[config.mk]
export PLATFORM = asap7
export DESIGN_NAME = shift_sequencer
export DESIGN_NICKNAME = d
export VERILOG_FILES = /design/src/rtl/shift_seq_pkg.sv /design/src/rtl/shift_step.sv /design/src/rtl/shift_sequencer.sv
export SDC_FILE = /design/constraint.sdc
export NUM_CORES = 1
export LEC_CHECK = 0
export BUFFER_PORTS_ARGS = -buffer_cell BUFx3_ASAP7_75t_R
export CORE_MARGIN = 2
export CORE_UTILIZATION = 40
export CORNER = BC
export CTS_CLUSTER_SIZE = 24
export DETAILED_ROUTE_END_ITERATION = 12
export PLACE_DENSITY_LB_ADDON = 0.2
export SLEW_MARGIN = 10
export SYNTH_ARGS = -nofsm -noshare
export SYNTH_HDL_FRONTEND = slang
export SYNTH_SLANG_ARGS = --single-unit
[constraint.sdc]
# times in ps, capacitances in fF
create_clock -name clk -period 210 [get_ports clk]
set_input_delay 42 -clock clk [delete_from_list [all_inputs] [get_ports clk]]
set_output_delay 42 -clock clk [all_outputs]
set_load 0.5 [all_outputs]
[src/rtl/shift_seq_pkg.sv]
//------------------------------------------------------------------------------
// Module   : shift_seq_pkg
// Brief    : Shared types and op encodings for the shift sequencer.
// Revision : 1.0
//------------------------------------------------------------------------------
`default_nettype none

package shift_seq_pkg;

    localparam logic [1:0] SH_LSL = 2'b00;
    localparam logic [1:0] SH_LSR = 2'b01;
    localparam logic [1:0] SH_ASR = 2'b10;
    localparam logic [1:0] SH_ROR = 2'b11;

    typedef enum logic [1:0] {
        IDLE  = 2'd0,
        SHIFT = 2'd1,
        DONE  = 2'd2
    } state_t;

    typedef logic [7:0] amt_t;

endpackage

`default_nettype wire

[src/rtl/shift_step.sv]
//------------------------------------------------------------------------------
// Module   : shift_step
// Brief    : One combinational shift/rotate step of k bits (0..STEP) with carry.
// Revision : 1.0
//------------------------------------------------------------------------------
`default_nettype none

module shift_step
    import shift_seq_pkg::*;
#(
    parameter int WIDTH = 32,
    parameter int STEP  = 4
) (
    input  logic [WIDTH-1:0]           value,
    input  logic [1:0]                 op,
    input  logic [$clog2(STEP+1)-1:0]  k,
    output logic [WIDTH-1:0]           shifted,
    output logic                       carry
);

    // One guard bit on each side captures the last bit shifted out.
    logic [WIDTH:0]        w_lsl;
    logic [WIDTH:0]        w_lsr;
    logic signed [WIDTH:0] w_asr;
    logic [WIDTH-1:0]      w_ror;

    assign w_lsl = {1'b0, value} << k;
    assign w_lsr = {value, 1'b0} >> k;
    assign w_asr = $signed({value, 1'b0}) >>> k;
    assign w_ror = (value >> k) | (value << (WIDTH - int'(k)));

    always_comb begin
        shifted = w_ror;
        carry   = w_ror[WIDTH-1];
        case (op)
            SH_LSL: begin
                shifted = w_lsl[WIDTH-1:0];
                carry   = w_lsl[WIDTH];
            end
            SH_LSR: begin
                shifted = w_lsr[WIDTH:1];
                carry   = w_lsr[0];
            end
            SH_ASR: begin
                shifted = w_asr[WIDTH:1];
                carry   = w_asr[0];
            end
            default: ;
        endcase
    end

endmodule

`default_nettype wire

[src/rtl/shift_sequencer.sv]
//------------------------------------------------------------------------------
// Module   : shift_sequencer
// Brief    : Two-port round-robin multi-cycle ARM barrel shifter (STEP bits/cycle).
//            SHIFT_SEQ_RRX_EN enables RRX for immediate ROR #0.
// Revision : 1.0
//------------------------------------------------------------------------------
`default_nettype none

module shift_sequencer
    import shift_seq_pkg::*;
#(
    parameter int WIDTH = 32,
    parameter int STEP  = 4
) (
    input  logic                 clk,
    input  logic                 rst_n,
    input  logic [1:0]           req_valid,
    output logic [1:0]           req_ready,
    input  logic [3:0]           req_op,
    input  logic [1:0]           req_imm,
    input  logic [15:0]          req_amt,
    input  logic [2*WIDTH-1:0]   req_data,
    input  logic [1:0]           req_cin,
    output logic                 rsp_valid,
    input  logic                 rsp_ready,
    output logic                 rsp_id,
    output logic [WIDTH-1:0]     rsp_data,
    output logic                 rsp_cout
);

    localparam int CW = $clog2(WIDTH + 2);
    localparam int KW = $clog2(STEP + 1);
    localparam logic [CW-1:0] STEP_C = CW'(STEP);

    state_t           r_state;
    logic             r_ptr;
    logic [WIDTH-1:0] r_val;
    logic             r_cout;
    logic [1:0]       r_op;
    logic             r_id;
    logic [CW-1:0]    r_rem;
`ifdef SHIFT_SEQ_RRX_EN
    logic             r_rrx;
    logic             r_cin;
    logic             w_rrx;
`endif

    logic             w_grant;
    logic             w_accept;
    logic [1:0]       w_op;
    logic             w_imm;
    amt_t             w_amt;
    int               w_amt_i;
    logic [WIDTH-1:0] w_data;
    logic             w_cin;
    logic [CW-1:0]    w_n;
    logic             w_cout0;
    logic [KW-1:0]    w_k;
    logic [WIDTH-1:0] w_shifted;
    logic             w_carry;
    logic [WIDTH-1:0] w_val_nxt;
    logic             w_cout_nxt;

    // Pointer has priority; an idle pointer requester cedes the grant.
    assign w_grant = req_valid[r_ptr] ? r_ptr : ~r_ptr;

    always_comb begin
        req_ready = 2'b00;
        if (rst_n && (r_state == IDLE)) begin
            req_ready[w_grant] = req_valid[w_grant];
        end
    end

    assign w_accept = |req_ready;
    assign w_op     = w_grant ? req_op[3:2]               : req_op[1:0];
    assign w_imm    = w_grant ? req_imm[1]                : req_imm[0];
    assign w_amt    = w_grant ? req_amt[15:8]             : req_amt[7:0];
    assign w_data   = w_grant ? req_data[2*WIDTH-1:WIDTH] : req_data[WIDTH-1:0];
    assign w_cin    = w_grant ? req_cin[1]                : req_cin[0];
    assign w_amt_i  = int'(w_amt);

    always_comb begin
        w_n     = '0;
        w_cout0 = w_cin;
`ifdef SHIFT_SEQ_RRX_EN
        w_rrx   = 1'b0;
`endif
        if (w_imm && (w_amt == '0)) begin
            case (w_op)
                SH_LSR, SH_ASR: w_n = CW'(WIDTH);
`ifdef SHIFT_SEQ_RRX_EN
                SH_ROR: begin
                    w_rrx = 1'b1;
                    w_n   = CW'(1);
                end
`endif
                default: ;
            endcase
        end else if (w_amt != '0) begin
            case (w_op)
                SH_LSL, SH_LSR: w_n = (w_amt_i > WIDTH + 1) ? CW'(WIDTH + 1) : CW'(w_amt_i);
                SH_ASR:         w_n = (w_amt_i > WIDTH) ? CW'(WIDTH) : CW'(w_amt_i);
                default: begin
                    w_n = CW'(w_amt_i % WIDTH);
                    // Nonzero rotate by a multiple of WIDTH leaves data but reports its MSB.
                    if ((w_amt_i % WIDTH) == 0) begin
                        w_cout0 = w_data[WIDTH-1];
                    end
                end
            endcase
        end
    end

    assign w_k = (r_rem > STEP_C) ? KW'(STEP) : KW'(r_rem);

    shift_step #(
        .WIDTH (WIDTH),
        .STEP  (STEP)
    ) u_step (
        .value   (r_val),
        .op      (r_op),
        .k       (w_k),
        .shifted (w_shifted),
        .carry   (w_carry)
    );

    always_comb begin
        w_val_nxt  = w_shifted;
        w_cout_nxt = w_carry;
`ifdef SHIFT_SEQ_RRX_EN
        if (r_rrx) begin
            w_val_nxt  = {r_cin, r_val[WIDTH-1:1]};
            w_cout_nxt = r_val[0];
        end
`endif
    end

    always_ff @(posedge clk or negedge rst_n) begin
        if (!rst_n) begin
            r_state <= IDLE;
            r_ptr   <= 1'b0;
            r_val   <= '0;
            r_cout  <= 1'b0;
            r_op    <= SH_LSL;
            r_id    <= 1'b0;
            r_rem   <= '0;
`ifdef SHIFT_SEQ_RRX_EN
            r_rrx   <= 1'b0;
            r_cin   <= 1'b0;
`endif
        end else begin
            case (r_state)
                IDLE: begin
                    if (w_accept) begin
                        r_val   <= w_data;
                        r_cout  <= w_cout0;
                        r_op    <= w_op;
                        r_id    <= w_grant;
                        r_rem   <= w_n;
                        r_ptr   <= ~w_grant;
`ifdef SHIFT_SEQ_RRX_EN
                        r_rrx   <= w_rrx;
                        r_cin   <= w_cin;
`endif
                        r_state <= (w_n == '0) ? DONE : SHIFT;
                    end
                end
                SHIFT: begin
                    r_val <= w_val_nxt;
                    r_cout <= w_cout_nxt;
                    r_rem <= r_rem - CW'(w_k);
                    if (r_rem == CW'(w_k)) begin
                        r_state <= DONE;
                    end
                end
                DONE: begin
                    if (rsp_ready) begin
                        r_state <= IDLE;
                    end
                end
                default: r_state <= IDLE;
            endcase
        end
    end

    assign rsp_valid = (r_state == DONE);
    assign rsp_id    = rsp_valid ? r_id   : 1'b0;
    assign rsp_data  = rsp_valid ? r_val  : '0;
    assign rsp_cout  = rsp_valid ? r_cout : 1'b0;

endmodule

`default_nettype wire

==> qor.yml, run 1 <==
cts_hold_buf: 0
io_pins: 130
ys_warn_count: 1
nets: 1199
crit_type: "register to register"
min_period_ps: 239
worstMarginPinSlew_ps: 152
fmax_mhz: 4180
grt_pass1_wl_um: 4930
avgSynthCellArea_um2: 0.110
fill_cells: 1270
maxCapViolCount: 0
clk_latency_ps: 48
place_congestion: 0.646
clkSlewWorstSetupHoldPaths_ps: 24
fin_worst_skew_ps: 3.91
wl_per_cell_um: 2.78
crit_start: "r_rem[2]"
instances_no_fill: 1217
wirelength_um: 3380
cts_max_path_buffers: 2
die_area_um2: 365
cp-start-kind: "register"
synth_comb_area_leader: "compound AO/OA/AOI/OAI gates"
maxSlewViolCount: 0
via_per_inst: 8.17
fin_hold_ws_ps: 18.6
root_buffer: "BUFx4"
worst-path-max-fanout: 7
placed_cells: 1161
start_util: 0.410
worstReg2RegStart: "r_rem[2]"
worstPathRequired_ps: 245
synth_compound_area_frac: 0.416
port_buffers: 129
dp_hpwl_um: 2470
num_rows: 55
ys_seq_area_frac: 0.187
first_iter_violations: 222
place_area_um2: 115
fin_ws_ps: -29.3
period_share: 1.14
hold_viol_final: 0
final_common_cell: "BUFx3"
cellLeakagePower_nw: 85.4
finalSetupViolations: 76
hold_class: "primary input to async pin"
power.density_nw_per_um2: 46000
synthAdderAreaFrac: 0
fin_area_um2: 125
slew_headroom: 0.526
synthDistinctLibCells: 35
first_pass_iters: 4
reg2reg_depth: 8
die_y_um: 19.1
r2r_setup_slack_ps: -29
drcViolationCount: 0
r2r_end: "r_val[19]"
vias: 9947
cts_max_level: 2
syn_area_um2: 91.4
postSynthCellCount: 833
track_usage: 0.106
grt_max_degree: 46
drive_gt1_frac: 0.452
end_kind: "register"
violations: "negative setup slack"
ant_nets: 0
ir_drop_mv: 11.7
grt_overflow: 0
final_cell_mix: "BUFx3, AO21x1, AND3x1, NAND2x1, BUFx6f"
crit_arrival_ps: 274
synth-simple-area-share: 0.298
endpoint: "r_val[19]"
tritoncts: "built"
numCtsBuffers: 5
grt_pass1_vias: 8615
clock_sinks: 45
antenna_cells: 0
rsz0062_at_grt: "yes"
synthXorXnorAreaFrac: 0
area_growth_pct: 36.5
status: "complete, but fails checks"
ys_ff_latch: 45
core_um2: 223
die_width_um: 19.1
-- cells by family after synthesis --
group                  Yosys count
DFF                             45
AOI/OAI and AO/OA              346
other                            1
buffers and inverters          136
and+or+nand+nor                305
-- worst max-delay path, stage by stage (launching register included) --
cell and delay [ps]:
DFFASRHQNx1 46, AND4x2 42, NAND2x2 20, BUFx6f 21, AO21x1 19, AO221x1 24, AO21x1 18, AO222x2 27
INVx1 6
-- cell type report --
class | count | area (µm²) | area share
tie | 45 | 1.97 | 0.0158
sequential | 45 | 17.1 | 0.137
timing repair buffer | 318 | 32.2 | 0.258
multi-input combinational | 652 | 67.8 | 0.543
tap | 110 | 3.21 | 0.0257
clock inverter | 3 | 0.262 | 0.00210
clock buffer | 5 | 0.510 | 0.00409
inverter | 39 | 1.76 | 0.0141
-- where the power goes --
group | internal (mW) | total [mW] | switching [mW] | leakage, nW
Combinational | 2.47 | 4.70 | 2.23 | 79.5
Sequential | 0.566 | 0.844 | 0.278 | 5.30
Clock | 0.0676 | 0.201 | 0.134 | 0.576
Total | 3.10 | 5.74 | 2.64 | 85.4
-- cell usage after synthesis, drive strengths merged --
master     instances  area [µm²]
NOR3               1       0.160
AOI22              2       0.292
AOI221             3       0.612
AO22               4       0.525
AND3              87        7.61
AOI21             20        2.33
OAI22             10        1.46
OR3               43        3.76
OA222              3       0.525
AO221             30        4.37
AND2              37        3.30
AND4               7       0.729
OA22               4       0.583
AO222              1       0.175
AO32              27        3.15
AOI211             4       0.700
OA211             50        5.83
BUF               97        7.30
AO21             136        11.9
OR2               13        1.14
AND5               1       0.117
OR4                5       0.510
DFFASRHQN         45        17.1
TIEHI              1      0.0437
NAND2             72        6.42
OA21              32        3.27
INV               39        1.71
OR5                2       0.233
OAI21             20        2.33
NOR2              37        3.24
-- metrics by stage --
step            util  TNS (ps)  power (mW)  worst slack, ps
2_1_floorplan      -      -515        4.06            -23.4
3_3_place_gp   0.516      -517        5.06            -22.9
3_5_place_dp   0.516      -538        5.05            -24.7
4_1_cts        0.545     -1185        5.53            -25.2
5_1_grt        0.559     -1636        5.90            -32.5
6_report       0.559     -1310        5.74            -29.3
-- repair_timing --
item | CTS | global route
cloned | 5 | 3
resized for setup | 60 | 45
pin swaps | 24 | 33
endpoints found under the setup margin | 76 | 78
setup buffers | 30 | 19
-- worst min-delay path by stage --
stage / endpoint / cells past startpoint / from
2_1_floorplan: r_cout / 0 / rst_n
3_3_place_gp: r_id / 1 / r_id
3_5_place_dp: r_id / 1 / r_id
4_1_cts: r_state[1] / 4 / rsp_ready
5_1_grt: r_state[1] / 4 / rsp_ready
6_report: r_val[9] / 2 / rst_n
-- sequential cells by signal, summed over array words and instances, names as in the netlist --
signal and count:
r_ptr 1, r_state 2, r_id 1, r_cout 1, r_rem 6, r_val 32, r_op 2
-- layer usage --
layer / GRT usage / vias to the layer above / wire [µm]
M6: 0 / 0 / 0
M5: 0.0220 / 4 / 109
M3: 0.205 / 877 / 1550
M2: 0.239 / 5384 / 1210
M4: 0.0484 / 103 / 510
M7: 0 / - / 0
M1: - / 3579 / -
No activity file was read; power rests on OpenSTA's default activity.
==> run 2, diff against run 1 <==
--- a/config.mk
+++ b/config.mk
@@ -7,7 +7,7 @@
 export LEC_CHECK = 0
 export BUFFER_PORTS_ARGS = -buffer_cell BUFx3_ASAP7_75t_R
 export CORE_MARGIN = 2
-export CORE_UTILIZATION = 40
+export CORE_UTILIZATION = 53
 export CORNER = BC
 export CTS_CLUSTER_SIZE = 24
 export DETAILED_ROUTE_END_ITERATION = 12
==> run 2 against run 1 <==
  * The flow still finishes with violations (negative setup slack)
  * Combinational power is 1% higher
  * Die area is 20% lower
  * Worst setup slack better by 3.4 ps
  * Core utilization is 17 points higher
  * Critical path depth stayed put
  * Final cell count is 0.49% lower
  * Clock power is 9% higher
  * Sequential share of layout area is 0.059 points higher
  * Non-clock buffer count is 8 higher
  * Maximum frequency is 1.4% higher
  * Via count is 1.2% higher
  * First-iteration DRC count is 72% higher
  * Critical endpoint is now r_val[23]
  * Largest power group unchanged
==> qor.yml, run 2 (same netlist as run 1, synthesis figures left out) <==
status: "complete, but fails checks"
violations: "negative setup slack"
first_iter_violations: 381
tritoncts: "built"
maxCapViolCount: 0
cellLeakagePower_nw: 84.0
clock_sinks: 45
fill_cells: 931
place_congestion: 0.659
grt_pass1_wl_um: 4830
start_util: 0.540
rsz0062_at_grt: "yes"
worstPathRequired_ps: 244
cts_hold_buf: 0
first_pass_iters: 4
hold_viol_final: 0
switching_power_mw: 2.65
ant_nets: 0
power.density_nw_per_um2: 46700
wl_per_cell_um: 2.72
fin_worst_skew_ps: 3.00
crit_type: "register to register"
grt_overflow: 0
pre_cts_slack_ps: -22.5
min_period_ps: 236
finalSetupViolations: 72
worstReg2RegStart: "r_rem[4]"
final_common_cell: "BUFx3"
maxSlewViolCount: 0
slew_headroom: 0.719
die_width_um: 17.1
ir_drop_mv: 11.3
final_util: 0.733
top_register: "r_val"
p_sw_frac: 0.457
worst-path-max-fanout: 17
drive_gt1_frac: 0.452
instances_no_fill: 1211
clk_latency_ps: 46
die_y_um: 17.1
die_area_um2: 293
wirelength_um: 3290
fin_ws_ps: -25.9
io_pins: 130
period_share: 1.12
via_per_inst: 8.31
hold_class: "primary input to async pin"
pwr-share-comb: 0.819
root_buffer: "BUFx4"
worstMarginPinSlew_ps: 90.0
track_usage: 0.127
end_kind: "register"
grt_pass1_vias: 8660
grt_max_degree: 35
sequentialPowerShare: 0.143
core_um2: 169
fmax_mhz: 4240
largest_reg_flops: 32
numCtsBuffers: 5
num_rows: 48
power_mw: 5.79
crit_arrival_ps: 270
cts_max_level: 2
final_cell_mix: "BUFx3, AO21x1, AND3x1, NAND2x1, BUFx6f"
clkPwrFrac: 0.038
nets: 1207
fin_hold_ws_ps: 11.0
placed_cells: 1159
cp-start-kind: "register"
cts_max_path_buffers: 2
dp_hpwl_um: 2410
port_buffers: 129
clkSlewWorstSetupHoldPaths_ps: 22
area_growth_pct: 35.9
antenna_cells: 0
intPower_mw: 3.14
reg_top3: "r_val: 32 flops, r_rem: 6 flops"
vias: 10100
crit_start: "r_rem[4]"
drcViolationCount: 0
## run 2: cell count changes in the layout (fill, tap and decap cells not counted), sizes merged
cell	change
BUF	+9
INV	-1
## run 2: cell type report
class	instances	area, µm²	share of cell area
multi-input cells	652	67.7	0.545
repair buffers	326	32.0	0.258
flip-flops and latches	45	17.1	0.137
well taps	96	2.80	0.0225
tie cells	45	1.97	0.0159
inverters	39	1.78	0.0143
clock buffers	6	0.744	0.00599
clock inverters	2	0.146	0.00117
## run 2: worst paths after layout
check	to	slack, ps	depth (start not counted)
hold reg to reg	r_id	43	1
setup / recovery	r_val[23]	-26	8
setup reg to reg	r_val[23]	-26	8
max in group asynchronous	r_state[1]	165	2
min in group clk	r_val[11]	21	4
hold / removal	r_val[30]	11	2
## run 2: what timing repair did
item                                    in CTS  in global routing
gates cloned                                 6                  2
setup buffers                               24                 17
resized for setup                           49                 40
endpoints found under the setup margin      77                 74
pin swaps                                   14                 25
## run 2: critical path, stage by stage, from the launching register on
cell	delay, ps
DFFASRHQNx1	45
AND4x2	38
BUFx3	24
AND2x6	27
BUFx3	20
AND3x1	19
OR3x1	11
OA211x2	19
OA21x2	15
## run 2: power by group through the flow
stage / registers, mW / clock network (mW) / logic (mW)
floorplan: 0.714 / 0 / 3.34
global placement: 0.825 / 0 / 4.26
detailed placement: 0.827 / 0 / 4.27
CTS: 0.814 / 0.216 / 4.52
global route: 0.836 / 0.229 / 4.87
finish: 0.828 / 0.219 / 4.75
## run 2: layer usage
layer  routed length [µm]  vias to the layer above  GRT usage
M7                      0                        -          0
M4                    592                      108     0.0581
M1                      -                     3595          -
M3                   1560                     1111      0.253
M2                   1040                     5254      0.280
M5                    101                        0     0.0266
M6                      0                        0          0
## run 2: metrics by stage
| stage | cell area [µm²] | setup TNS, ps |
|---|---|---|
| 4_1_cts | 121 | -691 |
| 6_report | 124 | -1049 |
| 3_3_place_gp | 116 | -456 |
| 2_1_floorplan | 94.2 | -515 |
| 3_5_place_dp | 116 | -508 |
| 5_1_grt | 124 | -1367 |
